## src/rtl/match_run_onehot.sv

```systemverilog
// Masked bus-equality run detector: one-hot run tracker, level/pulse hit flag, saturating run counter.
// Optional sticky illegal-state flag on port state_err when MATCH_RUN_ERR_EN is defined.
module match_run_onehot #(
    parameter int unsigned WIDTH   = 1,
    parameter int unsigned RUN_LEN = 4,
    parameter int unsigned CNT_W   = 16
) (
    input  logic                               clk,
    input  logic                               reset,
    input  logic                               en,
    input  logic                               mode,
    input  logic [WIDTH-1:0]                   a,
    input  logic [WIDTH-1:0]                   b,
    input  logic [WIDTH-1:0]                   care_mask,
    input  logic                               hit_cnt_clr,
    output logic                               hit,
    output logic [$clog2(RUN_LEN+1)-1:0]       run_cnt,
    output logic [CNT_W-1:0]                   hit_cnt
`ifdef MATCH_RUN_ERR_EN
    ,
    output logic                               state_err
`endif
);

    localparam int unsigned NS = RUN_LEN + 1;
    localparam int unsigned CW = $clog2(RUN_LEN + 1);
    localparam logic [NS-1:0] S0_VEC = NS'(1);

    typedef enum logic {
        MODE_LEVEL = 1'b0,
        MODE_PULSE = 1'b1
    } mode_e;

    logic [NS-1:0]    r_state;
    logic             r_hit;
    logic [CW-1:0]    r_run_cnt;
    logic [CNT_W-1:0] r_hit_cnt;

    logic             w_match;
    logic             w_legal;
    logic             w_inc;
    logic             w_hit_next;
    logic [NS-1:0]    w_next;
    logic [CW-1:0]    w_next_idx;

    assign w_match = (((a ^ b) & care_mask) == '0);
    // Exactly one bit set: non-zero and clearing the lowest set bit leaves nothing.
    assign w_legal = (r_state != '0) && ((r_state & (r_state - NS'(1))) == '0);
    assign w_inc   = w_legal & en & w_match & r_state[RUN_LEN-1];

    always_comb begin
        w_next = r_state;
        if (!w_legal) begin
            w_next = S0_VEC;
        end else if (en) begin
            if (!w_match) begin
                w_next = S0_VEC;
            end else if (!r_state[RUN_LEN]) begin
                w_next = {r_state[NS-2:0], 1'b0};
            end
        end
    end

    always_comb begin
        w_next_idx = '0;
        for (int unsigned i = 0; i < NS; i++) begin
            if (w_next[i]) begin
                w_next_idx = w_next_idx | CW'(i);
            end
        end
    end

    always_comb begin
        w_hit_next = 1'b0;
        if (w_legal && en && w_match) begin
            if (mode_e'(mode) == MODE_PULSE) begin
                w_hit_next = r_state[RUN_LEN-1];
            end else begin
                w_hit_next = w_next[RUN_LEN];
            end
        end
    end

    always_ff @(posedge clk) begin
        if (reset) begin
            r_state   <= S0_VEC;
            r_hit     <= 1'b0;
            r_run_cnt <= '0;
        end else begin
            r_state   <= w_next;
            r_hit     <= w_hit_next;
            r_run_cnt <= w_next_idx;
        end
    end

    // A clear coincident with a run completion keeps that completion.
    always_ff @(posedge clk) begin
        if (reset) begin
            r_hit_cnt <= '0;
        end else if (hit_cnt_clr) begin
            r_hit_cnt <= w_inc ? CNT_W'(1) : '0;
        end else if (w_inc && (r_hit_cnt != '1)) begin
            r_hit_cnt <= r_hit_cnt + CNT_W'(1);
        end
    end

`ifdef MATCH_RUN_ERR_EN
    logic r_state_err;

    always_ff @(posedge clk) begin
        if (reset) begin
            r_state_err <= 1'b0;
        end else if (!w_legal) begin
            r_state_err <= 1'b1;
        end
    end

    assign state_err = r_state_err;
`endif

    assign hit     = r_hit;
    assign run_cnt = r_run_cnt;
    assign hit_cnt = r_hit_cnt;

endmodule

```

## config.mk

```make
export PLATFORM = ihp-sg13g2
export DESIGN_NAME = match_run_onehot
export DESIGN_NICKNAME = d
export VERILOG_FILES = /design/src/rtl/match_run_onehot.sv
export SDC_FILE = /design/constraint.sdc
export NUM_CORES = 1
export LEC_CHECK = 0
export ABC_AREA = 1
export ABC_CLOCK_PERIOD_IN_PS = 4700
export BUFFER_PORTS_ARGS = -buffer_cell sg13g2_buf_2
export CAP_MARGIN = 20
export CORE_MARGIN = 20
export CORE_UTILIZATION = 59
export DETAILED_ROUTE_END_ITERATION = 6
export PLACE_DENSITY_LB_ADDON = 0.3
export SYNTH_ARGS = -nofsm -noshare
export SYNTH_HDL_FRONTEND = slang
export SYNTH_SLANG_ARGS = --single-unit
```

## constraint.sdc

```tcl
create_clock -name clk -period 4.7 [get_ports clk]
set_clock_uncertainty 0.1 [all_clocks]
set_input_delay 0.235 -clock clk [delete_from_list [all_inputs] [get_ports clk]]
set_output_delay 0.235 -clock clk [all_outputs]
set_load 0.01 [all_outputs]
```

# Word level (Yosys, flattened, before mapping)

Index checks and enable logic that the tools add are counted.

Input port bits: 8
Register bits after elaboration: 25

Reduce and logical (&&, ||, !) cells: 10
Add/subtract/negate cells: 2
Muxes and demuxes: 12
Bitwise operators: 9
Equal/unequal tests: 2

Operator list:

| operator              | number |
|---|---|
| $mux 16               | 2 |
| $mux 5                | 4 |
| $add 16x1->16 const B | 1 |
| $ne 16x16->1 const B  | 1 |
| $and 5x5->5           | 1 |
| $logic_not 5->1       | 1 |
| $reduce_bool 5->1     | 1 |
| $sub 5x1->5 const B   | 1 |
| $and 1x1->1           | 4 |
| $logic_and 1x1->1     | 4 |
| $mux 2                | 2 |
| $reduce_or 2->1       | 2 |
| $mux 1                | 3 |
| $mux 3                | 1 |
| $not 1->1             | 3 |
| $ne 2x1->1 const B    | 1 |
| $reduce_and 2->1      | 1 |
| $reduce_bool 2->1     | 1 |
| $xor 1x1->1           | 1 |

# Logic depth before layout (Yosys ltp)

Gate-level depths: netlist of run 1.

Depth after elaboration: 10
Mapped depth: 14
Mapped depth without buffers: 13

# Worst setup path after synthesis of run 1

Ideal clock, no wire load.

Kind: register -> register
From: register r_hit_cnt[0] (netlist: hit_cnt[0])
To: register r_hit_cnt[10] (netlist: hit_cnt[10])
Required time: 4475 ps
Setup time: 125 ps
Stages on the path, launching flop included: 13
Setup slack: 2964 ps
Arrival time: 1511 ps
Path through: dfrbpq_1 nand2_2 nor3_2 nand4_1 nor3_2 nand4_1 nor3_2 nand3_1 nand2_2 nand2_2 buf_8 nor2_1 a21oi_1

Word-level cells in the longest chain between the ends: 3
Elaborated cells between the ends (all ways): 6
Those cells by class: add/sub: 1; eq/ne: 1; mux: 2; reduce/logical: 2

Ends and longest elaborated chain:

| item                                                 | line     | source |
|---|---|---|
| from (decl)                                          | 37       | `logic [CNT_W-1:0] r_hit_cnt;` |
| from (signal assigned)                               | 101      | `r_hit_cnt <= w_inc ? CNT_W'(1) : '0;` |
| from (signal assigned)                               | 103      | `r_hit_cnt <= r_hit_cnt + CNT_W'(1);` |
| $add 16x1->16 / $ne 16x16->1 (equally long branches) | 103, 102 |  |
| $mux 16 / $logic_and 1x1->1 (equally long branches)  | 102      | `end else if (w_inc && (r_hit_cnt != '1)) begin` |
| $mux 16 / $reduce_bool 2->1 (equally long branches)  | -        |  |

Several ways; a longest one is shown, not always the timed one. The select of a mux whose other input is x is not followed.
A chain may end at the register's enable or synchronous reset.

# Worst setup path in the final report of run 1

From: register r_hit_cnt[0] (netlist: hit_cnt[0])
To: register r_hit_cnt[13] (netlist: hit_cnt[13])

Same word-level chain as after synthesis.

==> qor.yml, run 1 <==
setup_path:
  cp_slowest_cell: "dfrbpq_1"
  cp_top_family: "simple AND/OR/NAND/NOR gates"
  r2r_slack_ns: 2.63
  critPathMaxFanout: 8
  crit_buf_inv: 1
  arrival_ns: 2.04
  crit_cells: 12
  required_ns: 4.67
  cpPeakStageDelay_ns: 0.25
  timing.rr.end: "hit_cnt[13]$_SDFFE_PP0P_"
  crit_type: "reg -> reg"
  cp_cell_sequence: "nand2_2, nor3_2, nand4_1, nor3_2, nand4_1, nor3_2, nand3_1, nand2_2, nand2_2, buf_1, nand2_1, a21oi_1"
  end_kind: "flop"
  crit_path_start_kind: "flop"
  reg2reg_from: "hit_cnt[0]$_SDFFE_PP0P_"
  worstRegToRegCells: 12
logic_synthesis:
  synth_seq_cells: 24
  ys_warn_count: 1
  synth.avg_cell_area_sq_um: 13.72
  synthSimpleGateAreaFrac: 0.2812
  synth_comb_area_leader: "simple AND/OR/NAND/NOR gates"
  synth-compound-area-share: 0.1269
  ys_types: 21
  syn-cell-area_sq_mm: 0.002388
  synthMuxAreaShare: 0
  ys_seq_area_frac: 0.4924
  synthCells: 174
  synth_xor_area_frac: 0
drt:
  first_pass_iters: 4
  vias: 1193
  post_drt_wl_per_cell_um: 17.68
  drtIter0Drc: 60
  drtAntennaViolNets: 0
  routed_wirelength_um: 4049
  via_per_inst: 5.210
  drc: 0
power_and_ir_drop:
  ir_drop_mv: 1.173
  power.total_uw: 385.2
  p_leak_nw: 74.62
  p_per_area_mw_per_mm2: 136.2
clock_network:
  cts.path.max_buffers: 2
  clkTransAtPathRegs_ns: 0.06
  cts_tree: "done"
  cts_setup_buffers: 0
  htreeDepth: 2
  cts_hold_buf: 0
  cts_root_buf: "buf_2"
  insertion_delay_ns: 0.20
  cts_resized: 0
  numCtsBuffers: 5
  cts_sinks: 24
floorplan:
  coreArea_sq_mm: 0.003832
  die_h_um: 103.6
  num_rows: 16
  die_w_um: 103.6
  io_pins: 28
  n_tap_cell: 0
  start_util: 0.6231
  dieArea_sq_mm: 0.01074
timing:
  setup_ws_ns: 2.632
  setup_viol: 0
  maxSlewHeadroom: 0.9106
  final_hold_viol_count: 0
  fmax_ghz: 0.4835
  slew_violations: 0
  grt_setup_unrepaired: "false"
  fin_crit_sh: 0.4400
  drv_fanout: 0
  setup_tns_ns: 0
  tightestPinTransition_ns: 0.2240
  whs_ns: 0.1288
  fin_crit_ns: 2.068
hold_path:
  hold_depth: 2
  hp-start: "reset"
  whs_endpoint: "r_state[1]$_SDFF_PP0_"
  hold_path.class: "in -> reg"
final_layout:
  final_util: 0.7382
  drive_gt1_frac: 0.1790
  stdcell_area_sq_mm: 0.002829
  n_fill_cell: 177
  diodes: 0
  syn_to_final_growth_pct: 18.47
  nets: 239
  layout.cells.non_filler: 229
  regArea_sq_mm: 0.001176
  multi_input_area_sq_um: 974.3
job:
  drv_cap: 0
placed_design:
  io_buffers: 27
  post-place-ws_ns: 2.683
  place.gp.congestion: 0.5073
  dpl_cell_area_sq_mm: 0.002783
  hpwlAfterDp_um: 3412
  dp_cells: 224
global_route:
  grt_pass1_vias: 1145
  grtUsageTotal: 0.05585
  grt_max_degree: 9
  grt-ovfl-total: 0
  grt_pass1_wl_um: 6782
  antenna_found_initial: 0
run_status:
  status: "complete, no violations"
==> kinds of logic after synthesis <==
family                 Yosys count
DFF                             24
AOI/OAI and AO/OA               33
and+or+nand+nor                 78
other                            1
buffers and inverters           38
==> synthesized netlist by cell type <==
cell type  count  area, sq um
o21ai_1       12        108.9
nor2_1        26        188.7
nor4_1         1        10.89
nor3_1         3        27.22
or2_2          1        10.89
dfrbpq_1      24         1176
a21oi_1       19        172.4
nand2_1       16        116.1
nor2_2         1        10.89
nand4_1        3        32.66
nand2b_1       2        18.14
a22oi_1        2        21.70
inv_1         34        185.1
and2_1         1        9.072
tiehi          1        7.258
buf_1          3        21.77
nand2_2        4        43.55
buf_8          1        23.59
nand3_1       15        136.1
nor2b_1        2        18.14
nor3_2         3        48.99
==> state kept, by name, summed over array words and instances (netlist names) <==
register and cells:
hit 1, run_cnt 2, r_state 5, hit_cnt 16
==> how the worst max path moves through the flow <==
stage	startpoint	to	slack, ns
3_5_place_dp	hit_cnt[0]$_SDFFE_PP0P_	hit_cnt[13]$_SDFFE_PP0P_	2.68
2_1_floorplan	hit_cnt[0]$_SDFFE_PP0P_	hit_cnt[10]$_SDFFE_PP0P_	2.96
5_1_grt	hit_cnt[0]$_SDFFE_PP0P_	hit_cnt[13]$_SDFFE_PP0P_	2.40
3_3_place_gp	hit_cnt[0]$_SDFFE_PP0P_	hit_cnt[11]$_SDFFE_PP0P_	2.77
4_1_cts	hit_cnt[0]$_SDFFE_PP0P_	hit_cnt[13]$_SDFFE_PP0P_	2.66
6_report	hit_cnt[0]$_SDFFE_PP0P_	hit_cnt[13]$_SDFFE_PP0P_	2.63
==> report_power, final <==
part | internal, mW | switching (mW)
clock | 0.0213 | 0.0388
combinational | 0.0135 | 0.0221
sequential | 0.284 | 0.00512
==> cells in the final DEF (no fill, tap or decap), drive strengths merged <==
cell	instances
nor3	6
dfrbpq	24
and2	1
o21ai	12
nand2	20
a22oi	2
buf	36
or2	1
tiehi	24
a21oi	19
nand2b	2
nor2	27
nor4	1
nand3	15
inv	34
nand4	3
nor2b	2
==> final cells by class <==
cell class              instances  area share
clock buffers                   5     0.01604
tie cells                      24     0.06158
multi-input cells             111      0.3445
inverters                      34     0.06543
repair buffers                 31     0.09686
flip-flops and latches         24      0.4157
==> per-layer routing <==
metal / up-vias / global-route usage / routed length, um
Metal2: 516 / 0.1539 / 2251
Metal5: - / 0 / 0
Metal4: 0 / 0 / 74
Metal3: 16 / 0.07973 / 1723
Metal1: 661 / - / -
No activity file was read; power rests on OpenSTA's default activity.
==> run 2, diff against run 1 <==
- ABC_CLOCK_PERIOD_IN_PS: 4700 -> 1900
- CORE_UTILIZATION: 59 -> 50
- clock period: 4.7 -> 1.9 ns (I/O delays scaled with it)
==> run 2 against run 1 <==
  * Via count is 4.9% higher
  * Hold slack worse by 0.087 ns
  * Fmax is 16% higher
  * Global-route usage is 0.37 points lower
  * Total power grew to 2.5 times the previous value
  * Count of clock-buffer cells in the layout stayed put
  * Core utilization is 6.6 points lower
  * Worst setup slack worse by 2.5 ns
  * Critical path depth is 1 lower
  * Final cell count is 5.2% higher
  * First-iteration DRC count is 43% higher
  * Largest cell class unchanged
  * Highest routed layer unchanged
==> qor.yml, run 2 (synthesis gave the netlist of run 1 again) <==
setup_path:
  crit_type: "reg -> reg"  # unchanged
  cpPeakStageDelay_ns: 0.23  # was 0.25 ns
  crit_path_start_kind: "flop"  # unchanged
  cp_cell_sequence: "nand2_2, nor3_2, nand4_1, nor3_2, nand4_1, nor3_2, nand3_1, nand2_2, nand2_2, buf_2, a21oi_1"  # was nand2_2, nor3_2, nand4_1, nor3_2, nand4_1, nor3_2, nand3_1, nand2_2, nand2_2, buf_1, nand2_1, a21oi_1
  worstRegToRegCells: 11  # was 12
  crit_cells: 11  # was 12
  cp_slowest_cell: "dfrbpq_2"  # was dfrbpq_1
  crit_buf_inv: 1  # unchanged
  required_ns: 1.87  # was 4.67 ns
  end_kind: "flop"  # unchanged
  arrival_ns: 1.74  # was 2.04 ns
  cp_top_family: "simple AND/OR/NAND/NOR gates"  # unchanged
  critPathMaxFanout: 8  # unchanged
timing:
  whs_ns: 0.04194  # was 0.1288 ns
  final_hold_viol_count: 0  # unchanged
  drv_fanout: 0  # unchanged
  fmax_ghz: 0.5624  # was 0.4835 GHz
  maxSlewHeadroom: 0.9123  # was 0.9106
  setup_viol: 0  # unchanged
  tightestPinTransition_ns: 0.2200  # was 0.2240 ns
  setup_tns_ns: 0  # unchanged
  fin_crit_ns: 1.778  # was 2.068 ns
  fin_crit_sh: 0.9359  # was 0.4400
  slew_violations: 0  # unchanged
clock_network:
  cts_sinks: 24  # unchanged
  cts.path.max_buffers: 2  # unchanged
  htreeDepth: 2  # unchanged
  cts_tree: "done"  # unchanged
  clkTransAtPathRegs_ns: 0.07  # was 0.06 ns
  insertion_delay_ns: 0.21  # was 0.20 ns
  cts_root_buf: "buf_2"  # unchanged
  numCtsBuffers: 5  # unchanged
drt:
  wl_metal4_um: 118  # was 74 um
  post_drt_wl_per_cell_um: 17.90  # was 17.68 um
  drtAntennaViolNets: 0  # unchanged
  routed_wirelength_um: 4314  # was 4049 um
  drtIter0Drc: 86  # was 60
  vias: 1251  # was 1193
  drt-metal2-wl_um: 2444  # was 2251 um
  first_pass_iters: 4  # unchanged
  dr_wl_metal3_um: 1750  # was 1723 um
  drc: 0  # unchanged
  via_per_inst: 5.191  # was 5.210
final_layout:
  multi_input_area_sq_um: 981.6  # was 974.3 sq um
  layout.cells.non_filler: 241  # was 229
  stdcell_area_sq_mm: 0.002965  # was 0.002829 sq mm
  nets: 251  # was 239
  n_fill_cell: 237  # was 177
  syn_to_final_growth_pct: 24.16  # was 18.47%
  diodes: 0  # unchanged
  regArea_sq_mm: 0.001179  # was 0.001176 sq mm
  final_util: 0.6722  # was 0.7382
  mostFrequentLayoutCells: "inv_1 (34), buf_2 (34), nor2_1 (26), tiehi (24), dfrbpq_1 (22)"  # was inv_1 (34), buf_2 (32), nor2_1 (26), dfrbpq_1 (24), tiehi (24)
  largest_register_ffs: 16  # unchanged
  drive_gt1_frac: 0.1950  # was 0.1790
floorplan:
  num_rows: 17  # was 16
  coreArea_sq_mm: 0.004411  # was 0.003832 sq mm
  start_util: 0.5413  # was 0.6231
  die_h_um: 109.1  # was 103.6 um
  die_w_um: 109.1  # was 103.6 um
  n_tap_cell: 0  # unchanged
  io_pins: 28  # unchanged
  dieArea_sq_mm: 0.01190  # was 0.01074 sq mm
placed_design:
  hpwlAfterDp_um: 3508  # was 3412 um
  dpl_cell_area_sq_mm: 0.002814  # was 0.002783 sq mm
  io_buffers: 27  # unchanged
  dp_cells: 228  # was 224
  place.gp.congestion: 0.5133  # was 0.5073
power_and_ir_drop:
  p_per_area_mw_per_mm2: 325.2  # was 136.2 mW/mm^2
  p_leak_nw: 101.2  # was 74.62 nW
  ir_drop_mv: 3.799  # was 1.173 mV
hold_path:
  hold_path.class: "in -> reg"  # unchanged
  hold_depth: 4  # was 2
run_status:
  status: "complete, no violations"  # unchanged
global_route:
  grt_max_degree: 9  # unchanged
  antenna_found_initial: 0  # unchanged
  grt_pass1_wl_um: 7012  # was 6782 um
  grtUsageTotal: 0.05216  # was 0.05585
  grt-ovfl-total: 0  # unchanged
  grt_pass1_vias: 1213  # was 1145
job:
  drv_cap: 0  # unchanged
## run 2: cell types whose count changed in the layout (fill, tap and decap cells not counted), sizes merged
cell	change
dlygate4sd3	+3
buf	+9
## run 2: worst min-delay path, delay by kind of cell
family / cells / cell delay [ns]
buf+inv: 1 / 0.07
simple gates: 2 / 0.10
compound gates: 1 / 0.06
## run 2: per-layer routing
metal / global-route usage / vias up / part of all wire
Metal1: - / 686 / -
Metal4: 0 / 0 / 0.027
Metal3: 0.07496 / 28 / 0.41
Metal2: 0.1424 / 537 / 0.57
Metal5: 0 / - / 0
## run 2: layout make-up
class,instances,area share
flip-flops and latches,24,0.3978
repair buffers,43,0.1346
multi-input cells,111,0.3311
inverters,34,0.06242
tie cells,24,0.05875
clock buffers,5,0.01530
## run 2: metrics by stage
| stage | setup WS, ns | power (mW) |
|---|---|---|
| 6_report | 0.1218 | 0.9641 |
| 5_1_grt | -0.04452 | 0.9973 |
| 4_1_cts | 0.05679 | 0.9638 |
| 3_5_place_dp | 0.09838 | 0.8178 |
| 3_3_place_gp | 0.1882 | 0.8130 |
| 2_1_floorplan | 0.1638 | 0.7841 |
## run 2: worst paths after layout
path	startpoint	end	slack, ns
worst max register to register	hit_cnt[0]$_SDFFE_PP0P_	hit_cnt[1]$_SDFFE_PP0P_	0.12
worst min register to register	hit_cnt[11]$_SDFFE_PP0P_	hit_cnt[11]$_SDFFE_PP0P_	0.22
worst min-delay path	hit_cnt_clr	hit_cnt[0]$_SDFFE_PP0P_	0.04
worst max-delay path	hit_cnt[0]$_SDFFE_PP0P_	hit_cnt[1]$_SDFFE_PP0P_	0.12
## run 2: timing repair
item | in CTS | in global routing
endpoints found under the hold margin | 3 | 0
hold buffers | 3 | 0
gates resized for setup | 0 | 6
setup endpoints to repair | 0 | 15
setup buffers | 0 | 5
## run 2: where the power goes
group | switching (mW) | internal (mW)
Sequential | 0.0125 | 0.704
Clock | 0.0990 | 0.0527
Combinational | 0.0576 | 0.0380
Total | 0.169 | 0.795
==> run 3, diff against run 2 <==
- ABC_AREA: 1 -> unset
==> run 3 against run 2 <==
  * Hold slack lost 0.029 ns
  * Cell area shrank 4.0%
  * Sequential power shrank 3.3%
  * Combinational power shrank 48%
  * Total power shrank 7.0%
  * Critical path type unchanged
  * Largest power group unchanged
  * Highest routed layer unchanged
==> qor.yml, run 3 <==
run_status:
  status: "complete, no violations"  # unchanged
timing:
  tightestPinTransition_ns: 0.2948  # was 0.2200 ns
  whs_ns: 0.01340  # was 0.04194 ns
  grt_setup_unrepaired: "false"
  fin_crit_ns: 1.466  # was 1.778 ns
  fmax_ghz: 0.6819  # was 0.5624 GHz
  maxSlewHeadroom: 0.8824  # was 0.9123
  setup_ws_ns: 0.4335  # was 0.1218 ns
  drv_fanout: 0  # unchanged
  setup_tns_ns: 0  # unchanged
  slew_violations: 0  # unchanged
  final_hold_viol_count: 0  # unchanged
  fin_crit_sh: 0.7718  # was 0.9359
  setup_viol: 0  # unchanged
clock_network:
  insertion_delay_ns: 0.21  # about the same
  clkTransAtPathRegs_ns: 0.07  # about the same
  cts_root_buf: "buf_2"  # unchanged
  cts_resized: 0  # unchanged
  cts_tree: "done"  # unchanged
  htreeDepth: 2  # unchanged
  numCtsBuffers: 5  # unchanged
  cts_setup_buffers: 0  # unchanged
  cts_sinks: 24  # unchanged
  cts.path.max_buffers: 2  # unchanged
global_route:
  grtUsageTotal: 0.05222  # was 0.05216
  grt_pass1_vias: 1190  # was 1213
  grt_pass1_wl_um: 7156  # was 7012 um
  grt-ovfl-total: 0  # unchanged
  grt_max_degree: 9  # unchanged
  antenna_found_initial: 0  # unchanged
setup_path:
  arrival_ns: 1.45  # was 1.74 ns
  required_ns: 1.88  # was 1.87 ns
  crit_path_start_kind: "flop"  # unchanged
  crit_type: "reg -> reg"  # unchanged
  critPathMaxFanout: 8  # unchanged
  end_kind: "flop"  # unchanged
logic_synthesis:
  synth_seq_cells: 24  # unchanged
  yosysTopAreaCellShare: 0.4840  # was 0.4924
  ys_seq_area_frac: 0.4840  # was 0.4924
  yosysTopAreaCell: "dfrbpq_1"  # unchanged
  yosys_most_used_dff: "dfrbpq_1"  # unchanged
  synth.avg_cell_area_sq_um: 16.42  # was 13.72 sq um
  ys_warn_count: 1  # unchanged
  synth.cells.most_frequent: "dfrbpq_1 (24), nor2_1 (20), a21oi_1 (14)"  # was inv_1 (34), nor2_1 (26), dfrbpq_1 (24)
  synth.most_common_cell: "dfrbpq_1"  # was inv_1
  ys_types: 33  # was 21
  synthCells: 148  # was 174
  syn-cell-area_sq_mm: 0.002429  # was 0.002388 sq mm
  synthTopCellsByArea: "dfrbpq_1 (48%), nor2_1 (6.0%), a21oi_1 (5.2%), o21ai_1 (4.1%), nand4_1 (3.1%)"  # was dfrbpq_1 (49%), nor2_1 (7.9%), inv_1 (7.8%), a21oi_1 (7.2%), nand3_1 (5.7%)
hold_path:
  hold_path.class: "in -> reg"  # unchanged
job:
  drv_cap: 0  # unchanged
placed_design:
  post-place-ws_ns: 0.4802  # was 0.09838 ns
  dp_cells: 195  # was 228
  hpwlAfterDp_um: 3457  # was 3508 um
  place.gp.congestion: 0.5013  # was 0.5133
  io_buffers: 27  # unchanged
drt:
  dr_wl_metal3_um: 1930  # was 1750 um
  via_per_inst: 6.060  # was 5.191
  drtIter0Drc: 79  # was 86
  drtAntennaViolNets: 0  # unchanged
  wl_metal4_um: 76  # was 118 um
  first_pass_iters: 4  # unchanged
  drt-metal2-wl_um: 2374  # was 2444 um
  vias: 1218  # was 1251
  drc: 0  # unchanged
  routed_wirelength_um: 4381  # was 4314 um
  post_drt_wl_per_cell_um: 21.80  # was 17.90 um
final_layout:
  syn_to_final_growth_pct: 17.18  # was 24.16%
  final_common_cell: "buf_2"
  multi_input_area_sq_mm: 0.001150  # was 981.6 sq um
  regArea_sq_mm: 0.001176  # was 0.001179 sq mm
  layout.cells.non_filler: 201  # was 241
  largest_register_ffs: 16  # unchanged
  drive_gt1_frac: 0.1940  # was 0.1950
  diodes: 0  # unchanged
  mostFrequentLayoutCells: "buf_2 (32), dfrbpq_1 (24), tiehi (24), nor2_1 (20), a21oi_1 (14)"  # was inv_1 (34), buf_2 (34), nor2_1 (26), tiehi (24), dfrbpq_1 (22)
  n_fill_cell: 244  # was 237
  nets: 211  # was 251
floorplan:
  num_rows: 17  # unchanged
  coreArea_sq_mm: 0.004442  # was 0.004411 sq mm
  die_h_um: 109.7  # was 109.1 um
  die_w_um: 109.7  # was 109.1 um
  n_tap_cell: 0  # unchanged
  start_util: 0.5470  # was 0.5413
  dieArea_sq_mm: 0.01204  # was 0.01190 sq mm
  io_pins: 28  # unchanged
power_and_ir_drop:
  power.total_uw: 896.2  # was 964.1 uW
  p_per_area_mw_per_mm2: 314.8  # was 325.2 mW/mm^2
  ir_drop_mv: 2.272  # was 3.799 mV
  p_leak_nw: 108.9  # was 101.2 nW
[run 3: worst paths after layout]
check                                from                        to  slack, ns  cells past startpoint
hold / removal                hit_cnt_clr  hit_cnt[11]$_SDFFE_PP0P_       0.01                      4
setup / recovery    r_state[1]$_SDFF_PP0_  hit_cnt[13]$_SDFFE_PP0P_       0.43                      6
hold reg to reg   hit_cnt[8]$_SDFFE_PP0P_   hit_cnt[8]$_SDFFE_PP0P_       0.23                      2
setup reg to reg    r_state[1]$_SDFF_PP0_  hit_cnt[13]$_SDFFE_PP0P_       0.43                      6
[run 3: cell type report]
type | instances | share of cell area
Tie cell | 24 | 0.06119
Timing Repair Buffer | 32 | 0.1020
Inverter | 2 | 0.003824
Multi-Input combinational cell | 114 | 0.4041
Clock buffer | 5 | 0.01593
Sequential cell | 24 | 0.4130
[run 3: routing by layer]
metal   vias up  global-route usage  part of all wire
Metal1      636                   -                 -
Metal2      559              0.1351              0.54
Metal3       23             0.08069              0.44
Metal4        0                   0             0.017
Metal5        -                   0                 0
[run 3: stage by stage]
stage | instance area [sq um] | utilization
6_report | 2847 | 0.6409
5_1_grt | 2847 | 0.6409
4_1_cts | 2847 | 0.6409
3_5_place_dp | 2785 | 0.6270
3_3_place_gp | 2785 | 0.6270
2_1_floorplan | 2596 | -
[run 3: power by group]
| part | internal (mW) | switching, mW |
|---|---|---|
| sequential | 0.687 | 0.00622 |
| combinational | 0.0198 | 0.0298 |
| clock | 0.0527 | 0.101 |
[run 3: cells by family after synthesis]
| kind of cell | count (synthesis) | share of synthesized area |
|---|---|---|
| xor+xnor | 3 | 0.01792 |
| mux | 1 | 0.007469 |
| flops | 24 | 0.4840 |
| buf+inv | 9 | 0.03958 |
| other cells | 1 | 0.002987 |
| simple gates | 80 | 0.3309 |
| compound gates | 30 | 0.1172 |
[run 3: timing repair]
action | CTS | global route
endpoints found under the hold margin | 1 | 0
setup endpoints to repair | 0 | 0
hold buffers | 1 | 0
[run 3: critical path, cell delays in order, from the launching register on]
cell and delay (ns):
dfrbpq_1 0.25, nor2_1 0.09, nand4_1 0.25, or4_1 0.28, buf_1 0.15, or3_1 0.17
a21oi_1 0.07
